The PDK used here is IHP SG13G2 with a modified .lib file: the timing, capacitance and power values were changed, while the .lef, .gds and wire RC files are unchanged. All results below are for the modified .lib, and differ from what the original PDK gives.

### config.mk
export PLATFORM = ihp-sg13g2
export DESIGN_NAME = serial_adder_ctrl
export DESIGN_NICKNAME = d
export VERILOG_FILES = /design/src/rtl/serial_adder_ctrl.sv
export SDC_FILE = /design/constraint.sdc
export NUM_CORES = 1
export LEC_CHECK = 0
export BUFFER_PORTS_ARGS = -buffer_cell sg13g2_buf_2
export CAP_MARGIN = 10
export CORE_ASPECT_RATIO = 1.2
export CORE_MARGIN = 20
export CORE_UTILIZATION = 40
export DETAILED_ROUTE_END_ITERATION = 7
export GPL_ROUTABILITY_DRIVEN = 0
export GPL_TIMING_DRIVEN = 0
export LIB_FILES = /design/modified/sg13g2_stdcell_typ_1p20V_25C.lib
export SLEW_MARGIN = 20
export SYNTH_ARGS = -nofsm -noshare
export SYNTH_HDL_FRONTEND = slang
export SYNTH_SLANG_ARGS = --single-unit
### constraint.sdc
create_clock -name Clock -period 3.36 [get_ports Clock]
set_clock_uncertainty 0.05 [all_clocks]
set_input_delay 1.008 -clock Clock [delete_from_list [all_inputs] [get_ports Clock]]
set_output_delay 1.008 -clock Clock [all_outputs]
set_load 0.05 [all_outputs]
### src/rtl/serial_adder_ctrl.sv
// Bit-serial adder sequencer driving an external 1-bit full-adder cell.
// Operands are consumed LSB first; the ripple carry is held in a register.
module serial_adder_ctrl #(
    parameter int WIDTH = 8
) (
    input  logic             Clock,
    input  logic             Reset_n,
    input  logic             Start,
    input  logic [WIDTH-1:0] Operand_A,
    input  logic [WIDTH-1:0] Operand_B,
    input  logic             Carry_in,
    output logic             Busy,
    output logic             Done,
    output logic [WIDTH-1:0] Sum,
    output logic             Carry_out,
    output logic             FA_A,
    output logic             FA_B,
    output logic             FA_Carry_in,
    input  logic             FA_Sum,
    input  logic             FA_Carry_out
);

    localparam int CW = $clog2(WIDTH + 1);

    typedef enum logic [1:0] {
        IDLE = 2'd0,
        RUN  = 2'd1,
        DONE = 2'd2
    } state_t;

    state_t           state;
    logic [WIDTH-1:0] a_sh;
    logic [WIDTH-1:0] b_sh;
    logic [WIDTH-2:0] s_sh;
    logic             c_reg;
    logic [CW-1:0]    cnt;
    logic [WIDTH-1:0] s_nxt;
    logic             running;
    logic             last;

    assign running     = (state == RUN);
    assign last        = (cnt == CW'(WIDTH - 1));
    assign s_nxt       = {FA_Sum, s_sh};

    assign FA_A        = running & a_sh[0];
    assign FA_B        = running & b_sh[0];
    assign FA_Carry_in = running & c_reg;

    always_ff @(posedge Clock) begin
        if (!Reset_n) begin
            state     <= IDLE;
            Busy      <= 1'b0;
            Done      <= 1'b0;
            Sum       <= '0;
            Carry_out <= 1'b0;
            a_sh      <= '0;
            b_sh      <= '0;
            s_sh      <= '0;
            c_reg     <= 1'b0;
            cnt       <= '0;
        end else begin
            Done <= 1'b0;
            unique case (state)
                IDLE, DONE: begin
                    if (Start) begin
                        a_sh  <= Operand_A;
                        b_sh  <= Operand_B;
                        c_reg <= Carry_in;
                        cnt   <= '0;
                        Busy  <= 1'b1;
                        state <= RUN;
                    end else begin
                        state <= IDLE;
                    end
                end
                RUN: begin
                    a_sh  <= a_sh >> 1;
                    b_sh  <= b_sh >> 1;
                    s_sh  <= s_nxt[WIDTH-1:1];
                    c_reg <= FA_Carry_out;
                    cnt   <= cnt + 1'b1;
                    // Final bit: the cell's outputs complete the result directly
                    if (last) begin
                        Sum       <= s_nxt;
                        Carry_out <= FA_Carry_out;
                        Busy      <= 1'b0;
                        Done      <= 1'b1;
                        state     <= DONE;
                    end
                end
                default: state <= IDLE;
            endcase
        end
    end

endmodule

### ihp-sg13g2_excerpts/config.mk
# Excerpt of ihp-sg13g2/config.mk
# A value set with ?= is a default, which the design's own settings replace.
export DONT_USE_CELLS += \
sg13g2_lgcp_1 \
sg13g2_sighold \
sg13g2_slgcp_1 \
sg13g2_dfrbp_2
export IO_PLACER_V ?= Metal2
export IO_PLACER_H ?= Metal3
export MIN_ROUTING_LAYER    ?= Metal2
export MAX_ROUTING_LAYER    ?= Metal5
### ihp-sg13g2_excerpts/tech.lef
# Excerpt of ihp-sg13g2/lef/sg13g2_tech.lef
LAYER Metal2
  TYPE ROUTING ;
  DIRECTION VERTICAL ;
  PITCH 0.48 ;
  WIDTH 0.20 ;
END Metal2
LAYER Metal3
  TYPE ROUTING ;
  DIRECTION HORIZONTAL ;
  PITCH 0.42 ;
  WIDTH 0.20 ;
END Metal3
LAYER Metal4
  TYPE ROUTING ;
  DIRECTION VERTICAL ;
  PITCH 0.48 ;
  WIDTH 0.20 ;
END Metal4
LAYER Metal5
  TYPE ROUTING ;
  DIRECTION HORIZONTAL ;
  PITCH 0.42 ;
  WIDTH 0.20 ;
END Metal5
# Excerpt of ihp-sg13g2/lef/sg13g2_stdcell.lef
SITE CoreSite
  CLASS CORE ;
  SIZE 0.48 BY 3.78 ;
END CoreSite
### ihp-sg13g2_excerpts/setRC.tcl
# Excerpt of ihp-sg13g2/setRC.tcl
# Resistance in kohm and capacitance in pF, per um of wire. Final timing uses extracted values instead.
set_layer_rc -layer Metal2 -resistance 2.53519E-03 -capacitance 1.69121E-04
set_layer_rc -layer Metal3 -resistance 1.54329E-03 -capacitance 1.82832E-04
set_layer_rc -layer Metal4 -resistance 6.31424E-04 -capacitance 1.66454E-04
set_layer_rc -layer Metal5 -resistance 6.84051E-04 -capacitance 8.57431E-05
set_wire_rc -signal -resistance 2.07259E-03 -capacitance 1.73072E-04
set_wire_rc -clock -resistance 2.48603E-03 -capacitance 1.44812E-04
### ihp-sg13g2_excerpts/modified/cells.lib
/* modified .lib (not the original values) */
/* Excerpt of the modified library that the flow read. It holds, for a selection of cell families,
   the type with the most total area after synthesis of run 1. Some cells of the worst setup path
   after layout of run 1 are included. Some of that path's arcs have their delay table, with only
   the index points near the path's slews and loads. The other tables are samples, cut to their
   first index points. Everything else is left out. */
/* /design/modified/sg13g2_stdcell_typ_1p20V_25C.lib (modified) */
library (sg13g2_stdcell_typ_1p20V_25C) {
  delay_model : table_lookup;
  capacitive_load_unit (1,pf);
  leakage_power_unit : "1pW";
  time_unit : "1ns";
  voltage_unit : "1V";
  nom_voltage : 1.2;
  power_lut_template (POWER_7x7ds1) {
    variable_1 : input_transition_time;
    variable_2 : total_output_net_capacitance;
  }
  lu_table_template (TIMING_DELAY_7x7ds1) {
    variable_1 : input_net_transition;
    variable_2 : total_output_net_capacitance;
  }
  power_lut_template (passive_POWER_7x1ds1) {
    variable_1 : input_transition_time;
  }
  cell (sg13g2_a21oi_1) {
    area : 9.072;
    cell_leakage_power : 194.611;
    pin (Y) {
      direction : "output";
      function : "!((A1*A2)+B1)";
      max_capacitance : 0.3;
      timing () {
        related_pin : "A1";
        timing_sense : negative_unate;
        timing_type : combinational;
        cell_rise (TIMING_DELAY_7x7ds1) {
          index_1 ("0.0186, 0.0966, 0.174");
          index_2 ("0.001, 0.0234");
          values ( \
            "0.0745872, 0.284138", \
            "0.11551, 0.335748", \
            "0.137911, 0.379139" \
          );
        }
      }
      internal_power () {
        related_pin : "B1";
        rise_power (POWER_7x7ds1) {
          index_1 ("0.0186, 0.0966, 0.174");
          index_2 ("0.001, 0.0234, 0.039");
          values ( \
            "0.00130082, 0.00156036, 0.00153642", \
            "0.00126634, 0.00141601, 0.00144387", \
            "0.00135567, 0.0013716, 0.00140612" \
          );
        }
      }
    }
    pin (A1) {
      direction : "input";
      capacitance : 0.00295364;
    }
    pin (A2) {
      direction : "input";
      capacitance : 0.0029885;
    }
    pin (B1) {
      direction : "input";
      capacitance : 0.00282072;
    }
  }
  cell (sg13g2_and2_1) {
    area : 9.072;
    cell_leakage_power : 177.517;
    pin (X) {
      direction : "output";
      function : "(A*B)";
      max_capacitance : 0.3;
      timing () {
        related_pin : "B";
        timing_sense : positive_unate;
        timing_type : combinational;
        cell_rise (TIMING_DELAY_7x7ds1) {
          index_1 ("0.0966, 0.174");
          index_2 ("0.001, 0.0234, 0.039");
          values ( \
            "0.137406, 0.231409, 0.290331", \
            "0.165861, 0.261482, 0.320481" \
          );
        }
      }
    }
    pin (A) {
      direction : "input";
      capacitance : 0.00256799;
    }
    pin (B) {
      direction : "input";
      capacitance : 0.00256148;
    }
  }
  cell (sg13g2_buf_1) {
    area : 7.2576;
    cell_leakage_power : 180.92;
    pin (X) {
      direction : "output";
      function : "A";
      max_capacitance : 0.3;
      timing () {
        related_pin : "A";
        timing_sense : positive_unate;
        timing_type : combinational;
        cell_rise (TIMING_DELAY_7x7ds1) {
          index_1 ("0.0186, 0.0966, 0.174");
          index_2 ("0.001, 0.0234, 0.039");
          values ( \
            "0.0472159, 0.109549, 0.150946", \
            "0.0788256, 0.141767, 0.183231", \
            "0.0985986, 0.16224, 0.203626" \
          );
        }
      }
    }
    pin (A) {
      direction : "input";
      capacitance : 0.00203705;
    }
  }
  cell (sg13g2_buf_2) {
    area : 9.072;
    pin (X) {
      direction : "output";
      function : "A";
      max_capacitance : 0.6;
      timing () {
        related_pin : "A";
        timing_sense : positive_unate;
        timing_type : combinational;
        cell_rise (TIMING_DELAY_7x7ds1) {
          index_1 ("0.0186, 0.0966");
          index_2 ("0.001, 0.0468, 0.078, 0.1296");
          values ( \
            "0.0532649, 0.119892, 0.161469, 0.229822", \
            "0.088833, 0.156487, 0.198018, 0.266324" \
          );
        }
      }
    }
    pin (A) {
      direction : "input";
      capacitance : 0.00235733;
    }
  }
  cell (sg13g2_dfrbpq_1) {
    area : 48.9888;
    cell_leakage_power : 770.879;
    pin (Q) {
      direction : "output";
      function : "IQ";
      max_capacitance : 0.3;
      timing () {
        related_pin : "CLK";
        timing_sense : non_unate;
        timing_type : rising_edge;
        cell_rise (TIMING_DELAY_7x7ds1) {
          index_1 ("0.0186, 0.0966, 0.174");
          index_2 ("0.001, 0.0234");
          values ( \
            "0.153186, 0.217125", \
            "0.190005, 0.254508", \
            "0.215161, 0.279545" \
          );
        }
      }
    }
    pin (CLK) {
      direction : "input";
      capacitance : 0.00373907;
      internal_power () {
        rise_power (passive_POWER_7x1ds1) {
          index_1 ("0.0186, 0.0966, 0.174");
          values ( \
            "0.00740136, 0.00714254, 0.00716022" \
          );
        }
      }
    }
    pin (D) {
      direction : "input";
      capacitance : 0.00191649;
    }
    pin (RESET_B) {
      direction : "input";
      capacitance : 0.00686699;
    }
    ff (IQ,IQN) {
      clear : "RESET_B'";
      clocked_on : "CLK";
      next_state : "D";
    }
  }
  cell (sg13g2_inv_1) {
    area : 5.4432;
    cell_leakage_power : 105.215;
    pin (Y) {
      direction : "output";
      function : "!(A)";
      max_capacitance : 0.3;
      timing () {
        related_pin : "A";
        timing_sense : negative_unate;
        timing_type : combinational;
        cell_rise (TIMING_DELAY_7x7ds1) {
          index_1 ("0.0186, 0.0966, 0.174");
          index_2 ("0.001, 0.0234");
          values ( \
            "0.0185082, 0.0764072", \
            "0.0358501, 0.114641", \
            "0.0445134, 0.144927" \
          );
        }
      }
    }
    pin (A) {
      direction : "input";
      capacitance : 0.0030395;
    }
  }
  cell (sg13g2_nand2_1) {
    area : 7.2576;
    cell_leakage_power : 107.244;
    pin (Y) {
      direction : "output";
      function : "!(A*B)";
      max_capacitance : 0.3;
      timing () {
        related_pin : "A";
        timing_sense : negative_unate;
        timing_type : combinational;
        cell_rise (TIMING_DELAY_7x7ds1) {
          index_1 ("0.0186, 0.0966");
          index_2 ("0.001, 0.0234, 0.039");
          values ( \
            "0.0383934, 0.146794, 0.219862", \
            "0.0738625, 0.218877, 0.294552" \
          );
        }
      }
      internal_power () {
        related_pin : "B";
        rise_power (POWER_7x7ds1) {
          index_1 ("0.0186, 0.0966, 0.174");
          index_2 ("0.001, 0.0234");
          values ( \
            "0.00210997, 0.00226955", \
            "0.00194495, 0.00212231", \
            "0.00207079, 0.0020556" \
          );
        }
      }
    }
    pin (A) {
      direction : "input";
      capacitance : 0.00282821;
    }
    pin (B) {
      direction : "input";
      capacitance : 0.00291856;
    }
  }
  cell (sg13g2_nor2_1) {
    area : 7.2576;
    cell_leakage_power : 165.847;
    pin (Y) {
      direction : "output";
      function : "!(A+B)";
      max_capacitance : 0.3;
    }
    pin (A) {
      direction : "input";
      capacitance : 0.00270621;
    }
    pin (B) {
      direction : "input";
      capacitance : 0.00259796;
    }
  }
  cell (sg13g2_nor2b_1) {
    area : 9.072;
    pin (Y) {
      direction : "output";
      function : "!(A+!B_N)";
      max_capacitance : 0.3;
      timing () {
        related_pin : "B_N";
        timing_sense : positive_unate;
        timing_type : combinational;
        cell_rise (TIMING_DELAY_7x7ds1) {
          index_1 ("0.0186, 0.0966");
          index_2 ("0.001, 0.0234, 0.039");
          values ( \
            "0.116463, 0.329182, 0.47465", \
            "0.170795, 0.383916, 0.529831" \
          );
        }
      }
    }
    pin (A) {
      direction : "input";
      capacitance : 0.0026019;
    }
    pin (B_N) {
      direction : "input";
      capacitance : 0.00201668;
    }
  }
  cell (sg13g2_o21ai_1) {
    area : 9.072;
    cell_leakage_power : 315.334;
    pin (Y) {
      direction : "output";
      function : "!((A1+A2)*B1)";
      max_capacitance : 0.3;
      timing () {
        related_pin : "A1";
        timing_sense : negative_unate;
        timing_type : combinational;
        cell_rise (TIMING_DELAY_7x7ds1) {
          index_1 ("0.0186, 0.0966");
          index_2 ("0.001, 0.0234");
          values ( \
            "0.0842203, 0.28177", \
            "0.120139, 0.3226" \
          );
        }
      }
    }
    pin (A1) {
      direction : "input";
      capacitance : 0.00394471;
    }
    pin (A2) {
      direction : "input";
      capacitance : 0.0039085;
    }
    pin (B1) {
      direction : "input";
      capacitance : 0.00375527;
    }
  }
  cell (sg13g2_tiehi) {
    area : 7.2576;
    cell_leakage_power : 108.003;
    pin (L_HI) {
      direction : "output";
      function : "1";
    }
  }
  cell (sg13g2_xor2_1) {
    area : 14.5152;
    cell_leakage_power : 245.807;
    pin (X) {
      direction : "output";
      function : "(A^B)";
      max_capacitance : 0.3;
      timing () {
        related_pin : "A";
        timing_sense : non_unate;
        timing_type : combinational;
        cell_rise (TIMING_DELAY_7x7ds1) {
          index_1 ("0.0186, 0.0966");
          index_2 ("0.001, 0.0234, 0.039");
          values ( \
            "0.0581389, 0.18876, 0.278223", \
            "0.0864662, 0.221529, 0.311283" \
          );
        }
      }
    }
    pin (A) {
      direction : "input";
      capacitance : 0.00660706;
    }
    pin (B) {
      direction : "input";
      capacitance : 0.00590595;
    }
  }
}
The following results are with the modified .lib, not the original.
# == Word level (Yosys, flattened, before mapping) ==
# Index checks and enable logic that the tools add are counted.
# op_classes
addsub,1
n_eq_ne,5
mux,15
bitwise_logic,3
n_reduce_logical,7
# ops
operator,n
case mux 8 bit (2 select lines),2
two-way mux 8 bit,2
case mux 4 bit (2 select lines),1
AND reduction 2 bit,3
two-way mux 1 bit,5
adder 4 x 1 -> 4 bit (second input constant),1
== test 4 x 3 -> 1 bit (second input constant),1
two-way mux 4 bit,1
case mux 1 bit (2 select lines),2
case mux 2 bit (2 select lines),1
bitwise AND 1 bit,3
AND reduction 3 bit,1
== test 2 x 1 -> 1 bit (second input constant),1
== test 2 bit (second input constant),1
zero test 2 bit,1
two-way mux 2 bit,1
!= test 2 x 1 -> 1 bit (second input constant),1
!= test 2 bit (second input constant),1
nonzero test 2 bit,1
OR reduction 2 bit,1
# word_totals
regBits,41
in_bits,22
output_inout_bits,14
elab_cells,41

# == Depth between registers and ports, before layout ==
# Gate-level depths: netlist of run 1.
# depth
depth_word,4
ltp_mapped,5
depth_no_buf,4

# == Worst setup path after synthesis of run 1 ==
# Ideal clock, no wire load.
# synth_path
path_type,flip-flop to output port
start,register state[0]
end,output FA_A
arrival_time_ns,0.971
required_ns,2.302
path_slack_ns,1.331
stages_incl_launch_ff,5
n_path_buf,2
cell_sequence,dfrbpq_1 nor2b_1 buf_1 buf_1 and2_1
# synth_via
elab_chain_cells,2
# synth_lines
item,line,source
from (decl),31,state_t state;
from (signal assigned),51,state <= IDLE;
from (signal assigned),71,state <= RUN;
from (signal assigned),73,state <= IDLE;
== test 2 x 1 -> 1 bit,41,assign running = (state == RUN);
bitwise AND 1 bit,45,assign FA_A = running & a_sh[0];
to (decl),16,"output logic FA_A,"
# Every way passes these cells.

# == Final worst setup path of run 1 ==
# layout_path
start,register state[0]
end,output FA_Carry_in
# layout_via
elab_chain_cells,2
# layout_lines
item,line,source
== test 2 x 1 -> 1 bit,41,
bitwise AND 1 bit,47,assign FA_Carry_in = running & c_reg;
to (decl),18,"output logic FA_Carry_in,"
# Every way passes these cells.

# == Cells and area after synthesis of run 1, for the excerpt's cell types ==
# synth_cell_usage
lib_cell,n,area_um2
dfrbpq_1,41,2008.5
a21oi_1,34,308.4
nand2_1,32,232.2
buf_1,11,79.8
and2_1,6,54.4
nor2_1,6,43.5
nor2b_1,4,36.3
o21ai_1,3,27.2
buf_2,2,18.1
xor2_1,1,14.5
inv_1,2,10.9
tiehi,1,7.3
other types (7),39,405.8
total,182,3247.1

# == Cell delays on the worst setup path of the routed design of run 1 ==
# With extracted wires. A load is pins plus wire; the timer also models wire resistance, so a delay can differ from the table's value at that load.
# layout_path_start
path_type,flip-flop to output port
launch_clock_arrival_ns,0.2168
# layout_path_arcs
lib_cell,pins,edges,wire_delay_in_ns,in_slew_ns,load_cap_pF,arc_delay_ns
dfrbpq_1,CLK to Q,rise to rise,0.0000,0.0468,0.0104,0.1933
nor2b_1,B_N to Y,rise to rise,0.0001,0.0504,0.0061,0.1873
buf_1,A to X,rise to rise,0.0000,0.1174,0.0117,0.1141
buf_1,A to X,rise to rise,0.0001,0.0550,0.0306,0.1435
buf_1,A to X,rise to rise,0.0002,0.1238,0.0124,0.1178
buf_1,A to X,rise to rise,0.0001,0.0577,0.0381,0.1646
and2_1,B to X,rise to rise,0.0002,0.1524,0.0037,0.1694
buf_2,A to X,rise to rise,0.0000,0.0427,0.0543,0.1404
# layout_capture
arrival_time_ns,1.4492
required_ns,2.3020
path_slack_ns,0.8528

The following results are with the modified .lib, not the original.
==> metrics.cfg, run 1 <==
[yosys]
syn-cell-area_sq_um = 3248
synth_comb_area_leader = simple AND/OR/NAND/NOR gates
synth-xor-area-share_pct = 0.4470
synth_top_area_share_pct = 61.86
synth_mux_area_share_pct = 0
yosys_most_used_dff = dfrbpq_1
synth-seq-cells = 41
synth_area_leaders = dfrbpq_1, a21oi_1, nand2_1, a22oi_1, nand2b_1
avgSynthCellArea_sq_um = 17.84
synthSimpleGateAreaFrac_pct = 17.66
synth_top_cell_by_area = dfrbpq_1
syn_inst = 182
synth_cell_types = 19
yosysMostFrequentCell = dfrbpq_1
yosysWarningCount = 1
synth_compound_area_share_pct = 16.46
seq_area_frac_synth_pct = 61.86
synthTopCellsByCount = dfrbpq_1, a21oi_1, nand2_1

[global_routing]
grt_pass1_vias = 1469
antenna_found_initial = 0
grt_overflow_total = 0
grt_first_pass_wirelength_microns = 9309
grtUsageTotal_pct = 5.117
grt_max_degree = 9

[place]
placed_cells = 271
dp_hpwl_microns = 4626
port_buffers = 35

[timing]
fanout_violations = 0
setup_viol = 0
period_minus_slack_ns = 2.507
rsz0062_at_grt = false
tns_ns = 0
worst_pin_slew_ns = 0.4091
drv_slew = 0
relSlewSlack_pct = 83.68
hold_violations = 0
min_period_over_period_pct = 74.62
fmax_mhz = 398.9

[power]
max-vdd-ir-drop_uv = 2093
p_leak_nw = 428.7
powerDensity_nw_per_um2 = 202.2
power_w = 0.0008472

[layout]
drive_gt1_share_pct = 18.82
syn_to_final_growth_pct = 28.99
fin_util_pct = 54.01
nFillCells = 458
nets = 304
stdcell_count = 287
seqCellArea_sq_um = 2009
multiInputGateArea_sq_um = 1123
top_regs = Sum x8, a_sh x8, b_sh x8
antenna_cells = 0

[detailed_routing]
drtIter0Drc = 54
drtPass1Iterations = 4
drt-vias-per-instance = 5.056
vias = 1451
drc = 0
antenna_left = 0
wl_microns = 5885
wire_per_inst_microns = 20.51

[setup_path]
endpoint_kind = output pin
crit_required_ns = 2.30
critPathLaunchType = flip-flop
path_class = flip-flop to output pin
cp_max_fo = 8
arrival_ns = 1.45

[floorplanning]
rows = 25
die_h_microns = 138.7
start_util_pct = 41.87
ios = 36
tap_cells = 0
die_w_microns = 122.3
design.die.area_sq_um = 16960
core-area_sq_um = 7757

[clock_network]
worstSkewPairLatency_ns = 0.22
cts-hold-fix-buffers = 0
htree_num_levels = 3
cts.clk_slew.worst_paths_ns = 0.05
cts_setup_buffers = 0
clock-sinks = 41
clock_path_buffers = 2
cts_root_buffer = buf_4
post_cts_resized = 0
cts_buffers = 9
cts_tree = done

[outcome]
outcome = complete, no violations

[min_path]
hold_class = flip-flop to flip-flop

[job]
drv_cap = 0

==> kinds of logic after synthesis <==
logic type | Yosys count
simple gates | 69
compound gates | 55
flops | 41
buf+inv | 15
xor+xnor | 1
other cells | 1
==> placed cells by master, fill, tap and decap left out, types with 16 or more instances in the layout <==
master,count
a21oi_1,34
a22oi_1,17
buf_1,25
buf_2,37
buf_4,16
dfrbpq_1,41
nand2_1,32
nand2b_1,16
tiehi,41
==> per-layer routing <==
layer	vias to the layer above	global-route usage (%)	routed length (microns)
Metal3	16	7.917	2504
Metal1	825	-	-
Metal2	610	13.01	3294
Metal4	0	0	86
Metal5	-	0	0
==> final timing paths <==
kind | startpoint | endpoint | slack (ns) | depth (start not counted)
max | state[0]$_SDFFE_PN0P_ | FA_Carry_in | 0.85 | 7
min | s_sh[0]$_SDFFE_PN0P_ | Sum[0]$_SDFFE_PN0P_ | 0.31 | 2
max reg2reg | cnt[1]$_SDFFE_PN0P_ | Sum[3]$_SDFFE_PN0P_ | 1.64 | 6
min reg2reg | s_sh[0]$_SDFFE_PN0P_ | Sum[0]$_SDFFE_PN0P_ | 0.31 | 2
==> cell type report <==
cell class / count / area share [%]
plain buffers: 13 / 2.339
clock buffers: 16 / 5.544
inverters: 2 / 0.2599
multi-input cells: 125 / 26.81
flip-flops and latches: 41 / 47.94
tie cells: 41 / 7.103
repair buffers: 49 / 10.00
==> report_power, final <==
part	internal (W)	switching, W	total, W
Combinational	0.0000240	0.0000414	0.0000655
Clock	0.000187	0.000132	0.000319
Sequential	0.000456	0.00000639	0.000462
==> metrics by stage <==
stage	worst slack [ns]	hold slack, ns	area [sq um]
6_report	0.8528	0.3118	4189
5_1_grt	0.7185	0.3433	4189
4_1_cts	0.8428	0.3196	4189
3_5_place_dp	1.098	0.3073	3957
3_3_place_gp	1.212	0.3040	3856
2_1_floorplan	1.331	0.2854	3538
==> critical path: stages, from the launching register on <==
cell and delay (ns):
dfrbpq_1 0.19, nor2b_1 0.19, buf_1 0.11, buf_1 0.14
buf_1 0.12, buf_1 0.16, and2_1 0.17, buf_2 0.14
(Power assumes the default switching activity.)
==> run 2, diff against run 1 <==
==> constraint.sdc (replaced) <==
create_clock -name Clock -period 2.1 [get_ports Clock]
set_clock_uncertainty 0.05 [all_clocks]
set_input_delay 0.63 -clock Clock [delete_from_list [all_inputs] [get_ports Clock]]
set_output_delay 0.63 -clock Clock [all_outputs]
set_load 0.05 [all_outputs]
The following results are with the modified .lib, not the original.
==> metrics.cfg, run 2 (synthesized netlist as in run 1, its figures left out) <==
[outcome]
outcome = complete, no violations

[layout]
seqCellArea_sq_um = 2009  ; unchanged
final_cell_area_sq_um = 4208  ; +0.43%
most-common-layout-cells = dfrbpq_1, tiehi, buf_2
nets = 304  ; unchanged
nFillCells = 457  ; -0.22%
fin_util_pct = 54.25  ; +0.23 points
multiInputGateArea_sq_um = 1127  ; +0.32%
drive_gt1_share_pct = 19.86  ; +1.0 points
antenna_cells = 0  ; unchanged
top_regs = Sum x8, a_sh x8, b_sh x8
syn_to_final_growth_pct = 29.55

[setup_path]
r2r_start = cnt[1]$_SDFFE_PN0P_
cp-endpoint = FA_A
endpoint_kind = output pin
arrival_ns = 1.32  ; -0.13 ns
cpPeakStageDelay_ns = 0.20  ; about the same
reg2regPathDepth = 6  ; unchanged
critPathLaunchType = flip-flop
crit_path_start = state[0]$_SDFFE_PN0P_
cp_max_fo = 8  ; unchanged
cpMostUsedCell = buf_2
critical_path.cell_chain = nor2b_2 -> buf_1 -> buf_2 -> buf_1 -> buf_2 -> and2_1 -> buf_2
critPathSlowestCell = dfrbpq_1
worst_r2r_endpoint = Sum[3]$_SDFFE_PN0P_
reg2reg_slack_ns = 0.37  ; -1.27 ns
crit_required_ns = 1.42  ; -0.88 ns
crit_family = buffers and inverters
path_class = flip-flop to output pin
cp.buffers_inverters = 5  ; unchanged
cp.depth = 7  ; unchanged

[clock_network]
cts_tree = done
htree_num_levels = 3  ; unchanged
cts.clk_slew.worst_paths_ns = 0.05  ; about the same
cts-hold-fix-buffers = 0  ; unchanged
cts_buffers = 9  ; unchanged
worstSkewPairLatency_ns = 0.22  ; about the same
clock_path_buffers = 2  ; unchanged
cts_root_buffer = buf_4
clock-sinks = 41  ; unchanged

[timing]
setup_ws_ns = 0.09820  ; -0.7546 ns
fmax_mhz = 499.6
rsz0062_at_grt = false
fanout_violations = 0  ; unchanged
relSlewSlack_pct = 83.33  ; -0.36 points
tns_ns = 0  ; unchanged
drv_slew = 0  ; unchanged
min_period_over_period_pct = 95.32
period_minus_slack_ns = 2.002
hold_violations = 0  ; unchanged
setup_viol = 0  ; unchanged
worst_pin_slew_ns = 0.4180  ; +0.008940 ns

[detailed_routing]
drt-vias-per-instance = 5.014  ; -0.83%
antenna_left = 0  ; unchanged
drtIter0Drc = 57  ; +5.6%
drc = 0  ; unchanged
vias = 1439  ; -0.83%
dr_wl_metal3_microns = 2504  ; unchanged
wl_metal2_microns = 3354  ; +1.8%
drtPass1Iterations = 4  ; unchanged
dr_wl_metal4_microns = 44  ; -49%
wl_microns = 5903  ; +0.31%
wire_per_inst_microns = 20.57  ; +0.31%
maxUsedRoutingLayer = Metal4

[place]
place_area_sq_um = 3957  ; unchanged
dp_hpwl_microns = 4626  ; unchanged
dp_slack_ns = 0.2163  ; -0.8820 ns
port_buffers = 35  ; unchanged

[min_path]
hold_class = flip-flop to flip-flop

[power]
sw_frac_of_total_pct = 21.18  ; -0.030 points
pwr-share-seq_pct = 54.5  ; about the same
p_leak_nw = 427.5  ; -0.28%
powerDensity_nw_per_um2 = 322.5  ; +59%
power_w = 0.001357  ; +60%
p_int_w = 0.001069  ; +60%
clockPowerShare_pct = 37.6  ; about the same
max-vdd-ir-drop_uv = 3349  ; +60%
p_switching_w = 0.0002873  ; +60%
power_frac_comb_pct = 7.8  ; about the same

[global_routing]
grt_max_degree = 9  ; unchanged
grt_pass1_vias = 1469  ; unchanged
antenna_found_initial = 0  ; unchanged
grt_overflow_total = 0  ; unchanged
grtUsageTotal_pct = 5.117  ; unchanged
grt_first_pass_wirelength_microns = 9309  ; unchanged

[job]
drv_cap = 0  ; unchanged

[floorplanning]
start_util_pct = 41.87  ; unchanged
die_w_microns = 122.3  ; unchanged
tap_cells = 0  ; unchanged
die_h_microns = 138.7  ; unchanged
design.die.area_sq_um = 16960  ; unchanged
rows = 25  ; unchanged
core-area_sq_um = 7757  ; unchanged
ios = 36  ; unchanged

[run 2: area by class of cell]
type                    instances  area share [%]
plain buffers                  13           2.329
clock buffers                  16           5.520
inverters                       2          0.2587
multi-input cells             125           26.78
flip-flops and latches         41           47.74
tie cells                      41           7.072
repair buffers                 49           10.31
[run 2: per-stage QoR]
step | hold slack [ns] | instances
6_report | 0.3118 | 287
3_3_place_gp | 0.3040 | 257
5_1_grt | 0.3433 | 287
4_1_cts | 0.3196 | 287
3_5_place_dp | 0.3073 | 271
2_1_floorplan | 0.2854 | 222
[run 2: metal layers]
metal   vias up  track usage [%]
Metal5        -                0
Metal4        0                0
Metal3       14            7.917
Metal2      604            13.01
Metal1      821                -
[run 2: power groups by stage]
| stage | sequential [W] | combinational (W) | clock (W) |
|---|---|---|---|
| after floorplan | 0.000749 | 0.0000605 | 0 |
| after global placement | 0.000748 | 0.0000964 | 0 |
| after detailed placement | 0.000749 | 0.000105 | 0 |
| after CTS | 0.000740 | 0.000105 | 0.000524 |
| after global routing | 0.000741 | 0.000118 | 0.000560 |
| final | 0.000740 | 0.000106 | 0.000510 |
[run 2: how the worst min path moves through the flow]
stage | end | slack, ns | from | depth (start not counted)
floorplan | Sum[0]$_SDFFE_PN0P_ | 0.29 | s_sh[0]$_SDFFE_PN0P_ | 2
global placement | c_reg$_SDFFE_PN0P_ | 0.30 | c_reg$_SDFFE_PN0P_ | 2
finish | Sum[0]$_SDFFE_PN0P_ | 0.31 | s_sh[0]$_SDFFE_PN0P_ | 2
global route | s_sh[0]$_SDFFE_PN0P_ | 0.34 | s_sh[0]$_SDFFE_PN0P_ | 2
CTS | Sum[0]$_SDFFE_PN0P_ | 0.32 | s_sh[0]$_SDFFE_PN0P_ | 2
detailed placement | Sum[0]$_SDFFE_PN0P_ | 0.31 | s_sh[0]$_SDFFE_PN0P_ | 2
[run 2: repair_timing]
item / CTS / global route
resized for setup: 1 / 4
setup buffers: 0 / 0
endpoints found under the setup margin: 3 / 3
[run 2: worst min-delay path, cell delays in order (launching register included)]
cell and delay, ns:
dfrbpq_1 0.18, nand2_1 0.06, a21oi_1 0.09
